`config.mk`:
```
export PLATFORM = ihp-sg13g2
export DESIGN_NAME = fifo18kx2_rd_arbiter
export DESIGN_NICKNAME = d
export VERILOG_FILES = /design/src/rtl/fifo18kx2_rd_arbiter.sv
export SDC_FILE = /design/constraint.sdc
export NUM_CORES = 1
export LEC_CHECK = 0
export ABC_AREA = 1
export BUFFER_PORTS_ARGS = -buffer_cell sg13g2_buf_2
export CAP_MARGIN = 20
export CORE_MARGIN = 20
export CORE_UTILIZATION = 58
export DETAILED_ROUTE_END_ITERATION = 10
export PLACE_DENSITY = 0.84
export REMOVE_ABC_BUFFERS = 1
export SYNTH_ARGS = -nofsm -noshare
export SYNTH_HDL_FRONTEND = slang
export SYNTH_SLANG_ARGS = --single-unit
```
`constraint.sdc`:
```
create_clock -name CLK -period 1.4 [get_ports CLK]
set_input_delay 0.14 -clock CLK [delete_from_list [all_inputs] [get_ports CLK]]
set_output_delay 0.14 -clock CLK [all_outputs]
set_load 0.02 [all_outputs]
```
`src/rtl/fifo18kx2_rd_arbiter.sv`:
```
// Read-side arbiter for the two halves of a FIFO18KX2: issues reads with a
// burst-limited round-robin and merges both streams into one valid/ready output.
module fifo18kx2_rd_arbiter #(
    parameter int DATA_WIDTH = 18,
    parameter int MAX_BURST  = 1
) (
    input  logic                  CLK,
    input  logic                  RESET,
    input  logic                  ENABLE,
    input  logic                  EMPTY1,
    input  logic                  EMPTY2,
    input  logic                  UNDERFLOW1,
    input  logic                  UNDERFLOW2,
    input  logic [DATA_WIDTH-1:0] RD_DATA1,
    input  logic [DATA_WIDTH-1:0] RD_DATA2,
    output logic                  RD_EN1,
    output logic                  RD_EN2,
    output logic [DATA_WIDTH-1:0] M_DATA,
    output logic                  M_SRC,
    output logic                  M_VALID,
    input  logic                  M_READY,
    output logic                  ERR
);

    localparam int            CW        = $clog2(MAX_BURST + 1);
    localparam logic [CW-1:0] BURST_MAX = CW'(MAX_BURST);
    localparam logic          SRC_F1    = 1'b0;
    localparam logic          SRC_F2    = 1'b1;

    logic                  run;
    logic                  pend;
    logic                  pend_src;
    logic                  last_grant;
    logic [CW-1:0]         burst_cnt;
    logic [1:0]            occ;
    logic                  rd_ptr;
    logic                  wr_ptr;
    logic [DATA_WIDTH-1:0] buf_data [2];
    logic                  buf_src  [2];

    logic pop;
    logic room;
    logic grant;
    logic stay;
    logic pick;

    assign M_VALID = (occ != 2'd0);
    assign M_DATA  = buf_data[rd_ptr];
    assign M_SRC   = buf_src[rd_ptr];

    // Read enables are combinational so a read can issue in the same cycle a
    // word pops, which is what sustains one word per cycle through the buffer.
    // NOTE: every output of this block is assigned on every path, so no latch.
    always_comb begin
        pop   = M_VALID & M_READY;
        room  = ({1'b0, occ} + {2'b00, pend}) < (3'd2 + {2'b00, pop});
        grant = run & ENABLE & room & ~(EMPTY1 & EMPTY2);
        // burst_cnt == 0 means nothing granted since reset: hand the first
        // contested grant to the side opposite last_grant, i.e. FIFO1.
        stay  = (burst_cnt != '0) && (burst_cnt < BURST_MAX);
        if (!EMPTY1 && !EMPTY2) begin
            pick = stay ? last_grant : ~last_grant;
        end else begin
            pick = EMPTY1 ? SRC_F2 : SRC_F1;
        end
        RD_EN1 = grant & (pick == SRC_F1);
        RD_EN2 = grant & (pick == SRC_F2);
    end

    // NOTE: state updates use <= so every register samples pre-edge values.
    always_ff @(posedge CLK or negedge RESET) begin
        if (!RESET) begin
            run         <= 1'b0;
            pend        <= 1'b0;
            pend_src    <= SRC_F1;
            last_grant  <= SRC_F2;
            burst_cnt   <= '0;
            occ         <= 2'd0;
            rd_ptr      <= 1'b0;
            wr_ptr      <= 1'b0;
            ERR         <= 1'b0;
            // NOTE: the two buffer entries are reset because M_DATA/M_SRC
            // read them directly and must show zero during reset.
            buf_data[0] <= '0;
            buf_data[1] <= '0;
            buf_src[0]  <= 1'b0;
            buf_src[1]  <= 1'b0;
        end else begin
            run  <= 1'b1;
            ERR  <= ERR | UNDERFLOW1 | UNDERFLOW2;
            pend <= grant;
            if (grant) begin
                pend_src   <= pick;
                last_grant <= pick;
                if (pick != last_grant) begin
                    burst_cnt <= CW'(1);
                end else if (burst_cnt != BURST_MAX) begin
                    burst_cnt <= burst_cnt + CW'(1);
                end
            end
            // Read data arrives one cycle after the enable; land it at the tail.
            if (pend) begin
                buf_data[wr_ptr] <= pend_src ? RD_DATA2 : RD_DATA1;
                buf_src[wr_ptr]  <= pend_src;
                wr_ptr           <= ~wr_ptr;
            end
            if (pop) begin
                rd_ptr <= ~rd_ptr;
            end
            occ <= occ + {1'b0, pend} - {1'b0, pop};
        end
    end

endmodule

```
==> results.toml, run 1 <==
[worst_setup_path]
cp.arrival_ps = 1080
end_kind = "primary output"
cpMostUsedCell = "buf_2"
path_depth = 5
cp.buffers_inverters = 3
crit_chain = "buf_2, buf_1, nand2_1, o21ai_1, buf_2"
cp.required_ps = 1260
reg2reg_depth = 4
cp-start-kind = "flop"
cpLargestDelayFamily = "buffers and inverters"
path_class = "reg2out"
slowest_stage = "dfrbpq_1"
crit_path_max_fanout = 8
cp_slowest_stage_delay_ps = 250

[detailed_routing]
avgRoutedWirePerCell_um = 22.10
vias_per_cell = 5.289
vias = 1883
drc = 0
dr.pass1.iters = 4
drt_iter0_drc = 89
wirelength_mm = 7.866
antenna_left = 0

[worst_hold_path]
hold_depth = 2
hp-class = "in2reg"

[cts]
cts_setup_buffers = 0
clockBufferDepth = 2
clock-root-buffer = "buf_4"
cts.sink_count = 47
cts_max_level = 3
cts.repair.resized = 0
numCtsBuffers = 9
clock_latency_ps = 220
path_clk_slew_ps = 40
cts_tree = "built"
postCtsHoldBufs = 0

[job]
max-cap-violations = 0

[layout]
layout.cells.most_common = "buf_2"
fin_cells = 356
drive_above_1_share = 0.2809
finalInstanceArea_um2 = 5071
post-route-util = 0.7058
final_cell_mix = "buf_2 (73), nand2_1 (59), o21ai_1 (55), dfrbpq_1 (47), inv_1 (46)"
diodes = 0
fin_nets = 401
synthToLayoutAreaGrowth_pct = 15.59

[logic_synthesis]
ys_seq_elements = 47
synth_top_area_share = 0.5248
ys_top_cells_by_area = "dfrbpq_1 (52%), o21ai_1 (11%), nand2_1 (9.8%)"
synth_cell_type_count = 22
ys_seq_area_frac = 0.5248
synth_area_um2 = 4387
synth_warnings = 1
yosysTopAreaCell = "dfrbpq_1"
syn_inst = 268
avgSynthCellArea_um2 = 16.37

[placed_design]
io_buffers = 66
gp_congestion = 0.5354
hpwl_mm = 6.477
dp_slack_ps = 402.2
dp.cells = 346
place_area_um2 = 4935

[sta]
setup_tns_ps = 0
max_slew_margin = 0.8999
finalSetupViolCount = 0
finalHoldViolCount = 0
tightestPinTransition_ps = 250.9
finClkSkew_ps = 2.957
rsz0062_at_grt = "no"
hold_slack_ps = 84.60
slew_violations = 0
drv_fanout = 0
fin_ws_ps = 177.2
min_period_over_period = 0.8734
fmax_ghz = 0.8178
period_needed_ps = 1223

[die]
taps = 0
initial_core_util = 0.6106
rows = 22
die_h_um = 127.0
die_area_um2 = 16120
die_width_um = 127.0
coreArea_um2 = 7185
ios = 67

[global_route]
grt_pass1_vias = 1933
grt_max_degree = 9
grt_util_all_layers = 0.06918
antenna_found_initial = 0
grt.overflow.total = 0
grt_pass1_wl_mm = 12.24

[power_and_ir_drop]
intPower_mw = 3.527
total_power_mw = 4.915
power_density_nw_per_um2 = 969.3
swShare = 0.2825
power_switching_mw = 1.389
vdd_drop_max_mv = 5.747
seq_power_share = 0.566
p_leak_nw = 162.1
p_comb_frac = 0.330
clockPowerShare = 0.104

[status]
outcome = "finished, final reports clean"
## Yosys cell counts (all sizes together)
master and n:
mux2 19, o21ai 55, dfrbpq 47, inv 48, xor2 1, nor2 3
buf 13, nand2 71, a21oi 3, or3 1, tiehi 1, nand3 3
xnor2 3
## sequential cells by signal, summed over array words and instances, names as in the netlist
register / cells
buf_data: 36
pend_src: 1
ERR: 1
wr_ptr: 1
last_grant: 1
buf_src: 2
pend: 1
occ: 2
run: 1
rd_ptr: 1
## path summary, 6_finish.rpt
| check | start | to | slack (ps) |
|---|---|---|---|
| worst max-delay path | rd_ptr | M_DATA[8] | 180 |
| worst min-delay path | UNDERFLOW2 | ERR | 80 |
| worst max register to register | pend_src | buf_data[9] | 400 |
| worst min register to register | buf_data[17] | buf_data[17] | 300 |
| max in group asynchronous | RESET | buf_data[2] | 840 |
| min in group asynchronous | RESET | ERR | 110 |
## cell type report
cell class | instances | area (µm²)
Clock buffer | 9 | 130.6
Clock inverter | 1 | 5.443
Fill cell | 341 | 2114
Inverter | 48 | 270.3
Multi-Input combinational cell | 159 | 1562
Sequential cell | 47 | 2302
Tie cell | 1 | 7.258
Timing Repair Buffer | 91 | 792.9
## power by group through the flow
stage	clock (mW)	sequential, mW	combinational [mW]
2_1_floorplan	0	2.84	0.954
3_3_place_gp	0	2.79	1.60
3_5_place_dp	0	2.81	1.64
4_1_cts	0.521	2.79	1.65
5_1_grt	0.567	2.82	1.80
6_report	0.510	2.78	1.62
## cells by family after synthesis
group	synth area share
other	0.001654
AO/OA/AOI/OAI	0.1212
flip-flops	0.5248
multiplexers	0.07858
buffers and inverters	0.1175
XOR/XNOR	0.01323
AND/OR/NAND/NOR	0.1431
## per-layer routing
metal	wire [µm]	up-vias	part of all wire	track usage
Metal1	-	1052	-	-
Metal2	4231	816	0.54	0.1706
Metal4	47	0	0.0060	0
Metal3	3587	15	0.46	0.1132
Metal5	0	-	0	0
(Power assumes the default switching activity.)
==> run 2, diff against run 1 <==
- CELL_PAD_IN_SITES_DETAIL_PLACEMENT: default -> 1
- CELL_PAD_IN_SITES_GLOBAL_PLACEMENT: default -> 2
- CORE_UTILIZATION: 58 -> 37
- PLACE_DENSITY: 0.84 -> 0.83
==> run 2 against run 1 <==
Cell count rose by 0.28%. Clock power rose by 4%. Die area rose by 38%. Total power rose by 0.70%. Non-clock buffer count rose by 1. Combinational power barely moved. Via count rose by 0.21%. Clock-buffer cell count did not move. Global-route usage fell by 1.3 points. Largest power group unchanged.
==> results.toml, run 2 (synthesis gave the netlist of run 1 again) <==
[status]
outcome = "finished, final reports clean"

[layout]
fin_cells = 357
diodes = 0
layout.cells.most_common = "buf_2"
fin_nets = 402
reg_top3 = "buf_data (36), buf_src (2), occ (2)"
synthToLayoutAreaGrowth_pct = 15.92
multi_input_area_um2 = 1562
top_register = "buf_data"
seq_area_um2 = 2302
fill_cells = 812
largest_register_ffs = 36
final_cell_mix = "buf_2 (73), nand2_1 (59), o21ai_1 (55), dfrbpq_1 (47), inv_1 (46)"
drive_above_1_share = 0.2829

[cts]
clock_latency_ps = 230
cts_tree = "built"
cts.repair.resized = 0
cts.sink_count = 47
cts_setup_buffers = 0
path_clk_slew_ps = 50
clockBufferDepth = 2
cts_max_level = 3
postCtsHoldBufs = 0
numCtsBuffers = 9
clock-root-buffer = "buf_4"

[detailed_routing]
drc = 0
dr.pass1.iters = 4
wirelength_mm = 8.746
vias_per_cell = 5.286
avgRoutedWirePerCell_um = 24.50
vias = 1887
dr_wl_metal4_um = 47
wl_metal2_mm = 4.766
antenna_left = 0
drt_iter0_drc = 51
wl_metal3_mm = 3.932

[worst_setup_path]
cp.buffers_inverters = 3
cp-start-kind = "flop"
reg2reg_to = "buf_data[18]"
cpLargestDelayFamily = "buffers and inverters"
path_class = "reg2out"
crit_path_max_fanout = 8
cp.arrival_ps = 1040
crit_chain = "buf_2, buf_1, nand2_1, o21ai_1, buf_2"
slowest_stage = "dfrbpq_1"
cpMostUsedCell = "buf_2"
reg2reg_depth = 6
ff2ff_setup_slack_ps = 400
crit_start = "rd_ptr"
cp.required_ps = 1260
worst_r2r_startpoint = "pend"
cp_slowest_stage_delay_ps = 210
end_kind = "primary output"

[placed_design]
dp.cells = 347
gp_congestion = 0.5229
io_buffers = 66
hpwl_mm = 7.024
dp_slack_ps = 407.0

[sta]
fmax_ghz = 0.8500
drv_fanout = 0
slew_violations = 0
tightestPinTransition_ps = 212.1
hold_slack_ps = 79.96
setup_tns_ps = 0
finalHoldViolCount = 0
finClkSkew_ps = 3.122
rsz0062_at_grt = "no"
min_period_over_period = 0.8404
finalSetupViolCount = 0
period_needed_ps = 1177
max_slew_margin = 0.9154
fin_ws_ps = 223.5

[worst_hold_path]
min_delay_worst_endpoint = "ERR"
hp-start = "UNDERFLOW2"
hold_depth = 2
hp-class = "in2reg"

[global_route]
grt_max_degree = 9
antenna_found_initial = 0
grt_util_all_layers = 0.05601
grt.overflow.total = 0
grt_pass1_vias = 2132
grt_pass1_wl_mm = 13.69

[die]
die_area_um2 = 22170
taps = 0
coreArea_um2 = 11480
die_h_um = 148.9
initial_core_util = 0.3821
ios = 67
rows = 28
die_width_um = 148.9

[power_and_ir_drop]
p_comb_frac = 0.332
power_density_nw_per_um2 = 973.2
power_switching_mw = 1.418
seq_power_share = 0.561
clockPowerShare = 0.107
swShare = 0.2865
p_leak_nw = 391.1
vdd_drop_max_mv = 8.033
intPower_mw = 3.531

[job]
max-cap-violations = 0
[run 2: cell types whose count changed in the layout (fill, tap and decap cells not counted), sizes merged]
cell  delta
buf      +1
[run 2: worst max-delay path by stage]
| stage | endpoint | slack, ps | cells after the start |
|---|---|---|---|
| global placement | buf_data[20] | 440 | 6 |
| finish | M_DATA[1] | 220 | 5 |
| global route | M_DATA[1] | 120 | 5 |
| detailed placement | buf_data[1] | 410 | 4 |
| CTS | M_DATA[1] | 200 | 5 |
| floorplan | buf_data[18] | 320 | 4 |
[run 2: stage by stage]
step,utilization,total power [mW],area [µm²]
6_report,0.4430,4.950,5086
5_1_grt,0.4430,5.259,5086
4_1_cts,0.4430,5.030,5086
3_5_place_dp,0.4311,4.488,4950
3_3_place_gp,0.4311,4.432,4950
2_1_floorplan,-,3.789,4142
[run 2: power groups by stage]
stage | clock (mW) | sequential (mW) | combinational (mW)
2_1_floorplan | 0 | 2.84 | 0.954
3_3_place_gp | 0 | 2.79 | 1.64
3_5_place_dp | 0 | 2.81 | 1.68
4_1_cts | 0.554 | 2.78 | 1.70
5_1_grt | 0.595 | 2.81 | 1.85
6_report | 0.530 | 2.77 | 1.64
[run 2: routing by layer]
layer / GRT usage / vias to the layer above / share of wire
Metal2: 0.1366 / 825 / 0.54
Metal4: 0 / 0 / 0.0054
Metal1: - / 1056 / -
Metal5: 0 / - / 0
Metal3: 0.09264 / 6 / 0.45
[run 2: layout make-up]
type	count	share of cell area
Clock inverter	1	0.001070
Tie cell	1	0.001427
Timing Repair Buffer	92	0.1588
Multi-Input combinational cell	159	0.3072
Sequential cell	47	0.4527
Inverter	48	0.05316
Clock buffer	9	0.02569
==> run 3, diff against run 2 <==
- CORE_UTILIZATION: 37 -> 31
- PLACE_DENSITY: 0.83 -> 0.74
- clock period: 1.4 -> 1 ns (I/O delays scaled with it)
==> run 3 against run 2 <==
Core utilization decreased by 3.8 points. Flip-flop and latch count unchanged. Clock-buffer cell count unchanged. Sequential power increased by 42%. Non-clock buffer count increased by 14. Clock skew increased by 2.0 ps.
==> results.toml, run 3 (synthesis gave the netlist of run 1 again) <==
[sta]
finClkSkew_ps = 5.082
min_period_over_period = 0.9726
period_needed_ps = 972.6
rsz0062_at_grt = "yes"
fin_ws_ps = 27.42
hold_slack_ps = 35.81
max_slew_margin = 0.9042
drv_fanout = 0
finalSetupViolCount = 0
fmax_ghz = 1.028
slew_violations = 0
finalHoldViolCount = 0
tightestPinTransition_ps = 240.3

[global_route]
grt_max_degree = 9
metal2_usage = 0.1220
grt.overflow.total = 0
antenna_found_initial = 0
grt_pass1_vias = 2134
grt_util_all_layers = 0.05055
metal4_usage = 0
grtUsagemetal3 = 0.08443
top_usage_layer = "Metal2"
grt_pass1_wl_mm = 14.21

[power_and_ir_drop]
swShare = 0.2800
seq_power_share = 0.534
power_switching_mw = 2.054
power_density_nw_per_um2 = 1349
p_leak_nw = 498.8
clockPowerShare = 0.100
total_power_mw = 7.336
intPower_mw = 5.282
p_comb_frac = 0.366
vdd_drop_max_mv = 12.78

[cts]
numCtsBuffers = 9
cts.sink_count = 47
clock_latency_ps = 230
clock-root-buffer = "buf_4"
path_clk_slew_ps = 50
cts_max_level = 3
clockBufferDepth = 2
cts_tree = "built"

[worst_setup_path]
cp.buffers_inverters = 3
crit_chain = "buf_8, buf_16, o21ai_1, buf_2"
end_kind = "primary output"
path_class = "reg2out"
crit_path_max_fanout = 6
cp_slowest_stage_delay_ps = 230
ff2ff_setup_slack_ps = 100
cp-start-kind = "flop"
cp.arrival_ps = 870
cp.required_ps = 900
reg2reg_depth = 9
slowest_stage = "dfrbpq_2"
worst_r2r_startpoint = "occ[0]"
cpLargestDelayFamily = "buffers and inverters"
reg2reg_to = "pend_src"

[layout]
diodes = 0
multi_input_area_um2 = 1598
largest_register_ffs = 36
reg_top3 = "buf_data (36), buf_src (2), occ (2)"
layout.cells.most_common = "buf_2"
fin_nets = 416
post-route-util = 0.4046
drive_above_1_share = 0.3342
fill_cells = 961
top_register = "buf_data"
finalInstanceArea_um2 = 5440
final_cell_mix = "buf_2 (71), o21ai_1 (55), nand2_1 (49), dfrbpq_1 (44), inv_1 (44)"
seq_area_um2 = 2308
synthToLayoutAreaGrowth_pct = 23.99

[status]
outcome = "finished, final reports clean"

[die]
rows = 30
ios = 67
die_h_um = 159.0
initial_core_util = 0.3263
taps = 0
die_width_um = 159.0
coreArea_um2 = 13440
die_area_um2 = 25270

[placed_design]
hpwl_mm = 7.149
gp_congestion = 0.5294
io_buffers = 66
place_area_um2 = 5053
dp_slack_ps = 93.97

[detailed_routing]
wirelength_mm = 9.203
drc = 0
drt_iter0_drc = 36
dr.pass1.iters = 4
vias = 1910
avgRoutedWirePerCell_um = 24.81
vias_per_cell = 5.148
antenna_left = 0

[worst_hold_path]
hp-class = "in2reg"
hp-start = "UNDERFLOW2"
min_delay_worst_endpoint = "ERR"
hold_depth = 2

[job]
max-cap-violations = 0
[run 3: cell types whose count changed in the layout (fill, tap and decap cells not counted)]
cell      previous run  this run
buf_8                0         8
dfrbpq_2             0         3
buf_1               18        24
inv_4                1         2
inv_1               46        44
buf_2               73        71
nand2_2             12        22
buf_16               0         2
inv_2                2         3
dfrbpq_1            47        44
nand2_1             59        49
[run 3: worst max-delay path by stage]
| stage | start | endpoint | slack, ps | cells after the start |
|---|---|---|---|---|
| finish | rd_ptr | M_DATA[15] | 30 | 4 |
| global placement | pend | buf_data[21] | 130 | 6 |
| CTS | run | RD_EN2 | -5 | 7 |
| floorplan | pend | buf_data[18] | -80 | 4 |
| global route | run | RD_EN2 | -60 | 7 |
| detailed placement | pend | buf_data[29] | 90 | 6 |
[run 3: per-stage QoR]
step	TNS, ps	cells
after CTS	-5.085	370
after global routing	-384.1	371
after detailed placement	0	352
after global placement	0	352
after floorplan	-1261	255
final	0	371
[run 3: timing repair]
item / 4_1_cts / 5_1_grt
pin swaps: 3 / 7
gates cloned: 0 / 0
resized for setup: 10 / 19
setup endpoints to repair: 17 / 13
hold buffers: 0 / 0
setup buffers: 8 / 2
[run 3: area by class of cell]
class                           instances  share of cell area
Inverter                               48             0.05103
Clock inverter                          1            0.001001
Timing Repair Buffer                  106              0.2045
Sequential cell                        47              0.4243
Multi-Input combinational cell        159              0.2939
Clock buffer                            9             0.02402
Tie cell                                1            0.001334
[run 3: layer usage]
layer / routed length (µm) / up-vias
Metal5: 0 / -
Metal4: 17 / 0
Metal3: 4187 / 6
Metal2: 4998 / 820
Metal1: - / 1084
[run 3: power by group through the flow]
stage	clock network (mW)	registers, mW	logic [mW]
finish	0.735	3.92	2.68
CTS	0.766	3.90	2.55
floorplan	0	3.97	1.33
global route	0.830	3.97	2.99
global placement	0	3.91	2.40
detailed placement	0	3.93	2.43
